[src/rtl/regfile_ctrl_pkg.sv]
// Shared widths, the writeback request record and a small decode helper
// for the register-file write-port arbiter.
package regfile_ctrl_pkg;

  localparam int REG_ADDR_W = 5;
  localparam int NUM_REGS   = 32;
  localparam int XLEN       = 32;
  localparam int WB_REQ_W   = REG_ADDR_W + XLEN;

  // One pending writeback: destination register plus result data.
  typedef struct packed {
    logic [REG_ADDR_W-1:0] rd;
    logic [XLEN-1:0]       data;
  } wb_req_t;

  // One-hot mask selecting register 'a' in a NUM_REGS-wide bit vector.
  function automatic logic [NUM_REGS-1:0] reg_onehot(input logic [REG_ADDR_W-1:0] a);
    logic [NUM_REGS-1:0] one;
    one = {{(NUM_REGS-1){1'b0}}, 1'b1};
    return one << a;
  endfunction

endpackage

[src/rtl/wb_fifo.sv]
// Small synchronous FIFO buffering long-latency writebacks.
// Push side: transfer = push_valid & push_ready, push_ready = !full.
// Pop side: 'pop' is a strobe, honoured only when not empty; pop_data is the
// current head and is valid whenever empty is low.
module wb_fifo #(
  parameter int WIDTH = 37,
  parameter int DEPTH = 2
) (
  input  logic             clk,
  input  logic             rst,
  input  logic             push_valid,
  output logic             push_ready,
  input  logic [WIDTH-1:0] push_data,
  input  logic             pop,
  output logic [WIDTH-1:0] pop_data,
  output logic             empty
);

  localparam int PTR_W = $clog2(DEPTH);
  localparam int CNT_W = PTR_W + 1;

  logic [WIDTH-1:0] mem_q [DEPTH];
  logic [PTR_W-1:0] wr_ptr_q, wr_ptr_d;
  logic [PTR_W-1:0] rd_ptr_q, rd_ptr_d;
  logic [CNT_W-1:0] count_q, count_d;
  logic             full;
  logic             do_push;
  logic             do_pop;

  assign full       = (count_q == CNT_W'(DEPTH));
  assign empty      = (count_q == '0);
  assign push_ready = !full;
  assign do_push    = push_valid && push_ready;
  assign do_pop     = pop && !empty;
  assign pop_data   = mem_q[rd_ptr_q];

  // Next pointers and occupancy; pointers wrap naturally since DEPTH is a power of 2.
  always_comb begin
    wr_ptr_d = wr_ptr_q;
    rd_ptr_d = rd_ptr_q;
    count_d  = count_q;
    if (do_push) wr_ptr_d = wr_ptr_q + PTR_W'(1);
    if (do_pop)  rd_ptr_d = rd_ptr_q + PTR_W'(1);
    case ({do_push, do_pop})
      2'b10:   count_d = count_q + CNT_W'(1);
      2'b01:   count_d = count_q - CNT_W'(1);
      default: count_d = count_q;
    endcase
  end

  // Pointer and occupancy registers; reset empties the FIFO.
  always_ff @(posedge clk or posedge rst) begin
    if (rst) begin
      wr_ptr_q <= '0;
      rd_ptr_q <= '0;
      count_q  <= '0;
    end else begin
      wr_ptr_q <= wr_ptr_d;
      rd_ptr_q <= rd_ptr_d;
      count_q  <= count_d;
    end
  end

  // Storage; contents are don't-care until written, so no reset.
  always_ff @(posedge clk) begin
    if (do_push) mem_q[wr_ptr_q] <= push_data;
  end

endmodule

[src/rtl/regfile_wb_arbiter.sv]
// Owner of the register file's single write port. The WB stage always wins;
// long-latency results wait in wb_fifo and drain on free cycles. A pending
// write scoreboard feeds decode hazard detection, and a starvation counter
// asks the pipeline to back off when the FIFO has been blocked too long.
module regfile_wb_arbiter
  import regfile_ctrl_pkg::*;
#(
  parameter int LU_FIFO_DEPTH = 2,
  parameter int STARVE_LIMIT  = 4
) (
  input  logic                  clk,
  input  logic                  rst,
  input  logic                  pipe_we,
  input  logic [REG_ADDR_W-1:0] pipe_rd,
  input  logic [XLEN-1:0]       pipe_data,
  input  logic                  lu_valid,
  output logic                  lu_ready,
  input  logic [REG_ADDR_W-1:0] lu_rd,
  input  logic [XLEN-1:0]       lu_data,
  input  logic                  issue_valid,
  input  logic [REG_ADDR_W-1:0] issue_rd,
  input  logic [REG_ADDR_W-1:0] rs1_addr,
  input  logic [REG_ADDR_W-1:0] rs2_addr,
  output logic                  hazard,
  output logic [NUM_REGS-1:0]   busy_mask,
  output logic                  starve_stall,
  output logic                  err_waw,
  output logic                  rf_we,
  output logic [REG_ADDR_W-1:0] rf_rd_addr,
  output logic [XLEN-1:0]       rf_rd_data
);

  localparam int SC_W = $clog2(STARVE_LIMIT + 1);

  // Long-latency handshake: transfer = lu_valid & lu_ready. lu_ready is
  // !full, forced low during reset. A transfer to x0 is accepted but never
  // stored, so it costs no FIFO slot and no port cycle.
  wb_req_t               push_req;
  wb_req_t               head_req;
  logic [WB_REQ_W-1:0]   head_bits;
  logic                  fifo_push_valid;
  logic                  fifo_push_ready;
  logic                  fifo_empty;
  logic                  pop;
  logic                  pipe_win;
  logic                  waw_issue;
  logic                  waw_pipe;

  logic                  rf_we_q, rf_we_d;
  logic [REG_ADDR_W-1:0] rf_rd_addr_q, rf_rd_addr_d;
  logic [XLEN-1:0]       rf_rd_data_q, rf_rd_data_d;
  logic [NUM_REGS-1:0]   busy_q, busy_d;
  logic                  err_waw_q, err_waw_d;
  logic [SC_W-1:0]       starve_cnt_q, starve_cnt_d;
  logic                  starve_stall_q, starve_stall_d;

  assign push_req        = {lu_rd, lu_data};
  assign head_req        = head_bits;
  assign fifo_push_valid = lu_valid && (lu_rd != '0) && !rst;
  assign lu_ready        = fifo_push_ready && !rst;

  wb_fifo #(
    .WIDTH (WB_REQ_W),
    .DEPTH (LU_FIFO_DEPTH)
  ) u_lu_fifo (
    .clk        (clk),
    .rst        (rst),
    .push_valid (fifo_push_valid),
    .push_ready (fifo_push_ready),
    .push_data  (push_req),
    .pop        (pop),
    .pop_data   (head_bits),
    .empty      (fifo_empty)
  );

  // Port arbitration: WB stage first, FIFO head on otherwise-free cycles.
  always_comb begin
    pipe_win     = pipe_we && (pipe_rd != '0);
    pop          = !pipe_win && !fifo_empty;
    rf_we_d      = pipe_win || pop;
    rf_rd_addr_d = rf_rd_addr_q;
    rf_rd_data_d = rf_rd_data_q;
    if (pipe_win) begin
      rf_rd_addr_d = pipe_rd;
      rf_rd_data_d = pipe_data;
    end else if (pop) begin
      rf_rd_addr_d = head_req.rd;
      rf_rd_data_d = head_req.data;
    end
  end

  // Scoreboard: clear on FIFO pop, then set on issue so a same-cycle set wins.
  always_comb begin
    busy_d = busy_q;
    if (pop) busy_d = busy_d & ~reg_onehot(head_req.rd);
    if (issue_valid && (issue_rd != '0)) busy_d = busy_d | reg_onehot(issue_rd);
    busy_d[0] = 1'b0;
    waw_issue = issue_valid && (issue_rd != '0) && busy_q[issue_rd];
    waw_pipe  = pipe_we && (pipe_rd != '0) && busy_q[pipe_rd];
    err_waw_d = err_waw_q || waw_issue || waw_pipe;
  end

  // Starvation: count cycles where the FIFO holds data but pipe takes the
  // port. The stall flag reflects the updated count, so it rises right
  // after the STARVE_LIMIT-th blocked cycle.
  always_comb begin
    starve_cnt_d = '0;
    if (!fifo_empty && pipe_win) begin
      if (starve_cnt_q == SC_W'(STARVE_LIMIT)) starve_cnt_d = starve_cnt_q;
      else                                     starve_cnt_d = starve_cnt_q + SC_W'(1);
    end
    starve_stall_d = (starve_cnt_d == SC_W'(STARVE_LIMIT));
  end

  // All control state; asynchronous reset returns everything to idle.
  always_ff @(posedge clk or posedge rst) begin
    if (rst) begin
      rf_we_q        <= 1'b0;
      rf_rd_addr_q   <= '0;
      rf_rd_data_q   <= '0;
      busy_q         <= '0;
      err_waw_q      <= 1'b0;
      starve_cnt_q   <= '0;
      starve_stall_q <= 1'b0;
    end else begin
      rf_we_q        <= rf_we_d;
      rf_rd_addr_q   <= rf_rd_addr_d;
      rf_rd_data_q   <= rf_rd_data_d;
      busy_q         <= busy_d;
      err_waw_q      <= err_waw_d;
      starve_cnt_q   <= starve_cnt_d;
      starve_stall_q <= starve_stall_d;
    end
  end

  assign rf_we        = rf_we_q;
  assign rf_rd_addr   = rf_rd_addr_q;
  assign rf_rd_data   = rf_rd_data_q;
  assign busy_mask    = busy_q;
  assign err_waw      = err_waw_q;
  assign starve_stall = starve_stall_q;
  assign hazard       = busy_q[rs1_addr] | busy_q[rs2_addr];

endmodule
[config.mk]
export PLATFORM = asap7
export DESIGN_NAME = regfile_wb_arbiter
export DESIGN_NICKNAME = d
export VERILOG_FILES = /design/src/rtl/regfile_ctrl_pkg.sv /design/src/rtl/wb_fifo.sv /design/src/rtl/regfile_wb_arbiter.sv
export SDC_FILE = /design/constraint.sdc
export NUM_CORES = 1
export LEC_CHECK = 0
export BUFFER_PORTS_ARGS = -buffer_cell BUFx2_ASAP7_75t_R
export CELL_PAD_IN_SITES_DETAIL_PLACEMENT = 1
export CELL_PAD_IN_SITES_GLOBAL_PLACEMENT = 1
export CORE_MARGIN = 0.5
export CORE_UTILIZATION = 41
export CORNER = BC
export DETAILED_ROUTE_END_ITERATION = 7
export HOLD_SLACK_MARGIN = 15.0
export PLACE_DENSITY = 0.77
export SYNTH_ARGS = -nofsm -noshare
export SYNTH_HDL_FRONTEND = slang
export SYNTH_SLANG_ARGS = --single-unit
[constraint.sdc]
# times in ps, capacitances in fF
create_clock -name clk -period 275 [get_ports clk]
set_clock_uncertainty 15 [all_clocks]
set_input_delay 55 -clock clk [delete_from_list [all_inputs] [get_ports clk]]
set_output_delay 55 -clock clk [all_outputs]
set_load 0.5 [all_outputs]
==> qor.csv <==
metric,value,unit
cts_buffers,17,
wire_per_inst,2.40,microns
die_y,18.4,microns
synth_largest_area_cell,DFFASRHQNx1,
overflow,0,
numPortBuffers,166,
violations,setup timing,
ys_seq_elements,152,
cts.path.max_buffers,2,
htreeDepth,4,
post-route-period-util,1.15,
synth_area_leaders,"DFFASRHQNx1 24%, DFFHQNx1 17%, AO21x1 9.2%",
grt_usage,0.139,
firstDrtPassIters,5,
fin_ws,-42.1,ps
hold_path.class,input port to register,
cts_tree,done,
synth_top_area_frac,0.237,
worstMarginPinSlew,144,ps
root_buffer,BUFx4,
final_common_cell,BUFx2,
grt_pass1_vias,11000,
power_density,31800,mW/mm^2
die_w,18.4,microns
layoutNonFillerInstCount,1611,
ys_types,36,
vdd_ir_drop_max,0.00947,V
synth_area,125,sq um
cp.arrival,247,ps
r2r_setup_slack,15,ps
place_ws,-13.4,ps
insertion_delay,63,ps
grt_pass1_wl,5930,microns
postPlaceCellArea,143,sq um
yosys_warnings,1,
final_core_util,0.557,
gp_congestion,0.598,
layout-drive-gt1-share,0.482,
synth_cells,974,
ios,168,
crit_type,register to output port,
core-area,300,sq um
dpl.hpwl,2330,microns
slew_headroom,0.551,
p_leak,92.8,nW
yosysSeqAreaShare,0.410,
placed_cells,1326,
layout_common_cells,"414 x BUFx2, 131 x AO21x1, 126 x INVx1",
die_area,340,sq um
crit_required,205,ps
period_minus_slack,317,ps
grt_max_degree,79,
drc,0,
timing.hold.ws,16.6,ps
rsz0062_at_grt,true,
end_kind,output port,
cts.clk_slew.worst_paths,13,ps
vias,11500,
vias_per_cell,7.12,
setup_viol,1,
fin_area,167,sq um
path_max_fanout,3,
max_freq,3150,MHz
final_hold_viol_count,0,
areaGrowthSynthToFinish,34.0,%
maxCapViolCount,0,
crit_path_start_kind,register,
start_util,0.415,
antenna_cells,0,
postRouteAntennaNets,0,
outcome,"finished, violations left",
clkSinkCount,152,
row_count,64,
wl,3870,microns
nets,1564,
drt_iter0_drc,386,
syn_avg_cell_area,0.128,sq um
drv_slew,0,
-- worst paths after layout --
| kind | start | to | cells past startpoint |
|---|---|---|---|
| setup reg to reg | u_lu_fifo.count_q[0] | u_lu_fifo.mem_q[1][17] | 8 |
| max in group asynchronous | rst | rf_rd_data[2] | 5 |
| hold / removal | issue_rd[1] | busy_mask[4] | 4 |
| setup / recovery | busy_mask[3] | hazard | 7 |
| hold reg to reg | busy_mask[12] | busy_mask[12] | 2 |
| min in group asynchronous | rst | rf_rd_data[30] | 5 |
-- state kept, by name (all words and copies together) (netlist names) --
register            flops
starve_cnt_q            3
busy_mask              31
u_lu_fifo.count_q       2
rf_rd_addr              5
rf_rd_data             32
starve_stall            1
u_lu_fifo.wr_ptr_q      1
err_waw                 1
u_lu_fifo.rd_ptr_q      1
u_lu_fifo.mem_q        74
rf_we                   1
-- final cells by class --
| cell class | count | area (sq um) |
|---|---|---|
| fillers | 2309 | 133 |
| multi-input cells | 614 | 61.6 |
| flip-flops and latches | 152 | 51.1 |
| repair buffers | 475 | 36.0 |
| inverters | 131 | 5.83 |
| well taps | 128 | 3.73 |
| clock buffers | 18 | 3.60 |
| tie cells | 79 | 3.46 |
| clock inverters | 14 | 1.84 |
-- what timing repair did --
item	CTS	global route
pin swaps	7	3
endpoints found under the hold margin	160	5
endpoints found under the setup margin	1	1
hold buffers	247	2
gates resized for setup	4	0
setup buffers	3	1
-- worst max-delay path: stages, from the launching register on --
cell	delay, ps
DFFASRHQNx1	53
NAND2x1	8
OA211x2	26
OR3x1	20
OA211x2	25
OR3x1	19
AO221x1	20
BUFx3	12
-- Yosys cell counts (all sizes together) --
library cell,instances
AO21,131
AOI221,2
DFFASRHQN,78
NAND2,60
AOI22,2
AO221,37
XNOR2,4
OR4,13
INV,131
OR3,19
OR2,4
AND4,4
OR5,4
AOI21,6
AO32,1
OA21,42
AO22,1
OA33,1
TIELO,1
XOR2,1
AND3,18
DFFHQN,74
NOR2,88
OA211,84
AND5,1
AND2,63
TIEHI,1
OAI21,28
BUF,75
-- cells by family after synthesis --
kind of cell	count (synthesis)	synth area share
xor+xnor	5	0.00642
flops	152	0.410
simple gates	274	0.198
buf+inv	206	0.0967
compound gates	335	0.288
other cells	2	0.000701
-- metrics by stage --
stage / power [mW] / TNS, ps
6_report: 5.31 / -42.1
5_1_grt: 5.47 / -46.8
4_1_cts: 5.23 / -42.1
3_5_place_dp: 4.19 / -13.4
3_3_place_gp: 4.17 / -12.4
2_1_floorplan: 3.64 / 0
-- power by group --
| group | internal, mW | switching (mW) |
|---|---|---|
| Sequential | 1.49 | 0.332 |
| Combinational | 1.49 | 1.21 |
| Clock | 0.407 | 0.385 |
-- metal layers --
layer / vias up / wire (microns) / track usage
M3: 826 / 2070 / 0.311
M4: 129 / 383 / 0.0323
M7: - / 0 / 0
M1: 4229 / - / -
M6: 0 / 0 / 0
M2: 6282 / 1330 / 0.301
M5: 0 / 86 / 0.0244
Note: power is estimated with default switching activity, not from simulation.
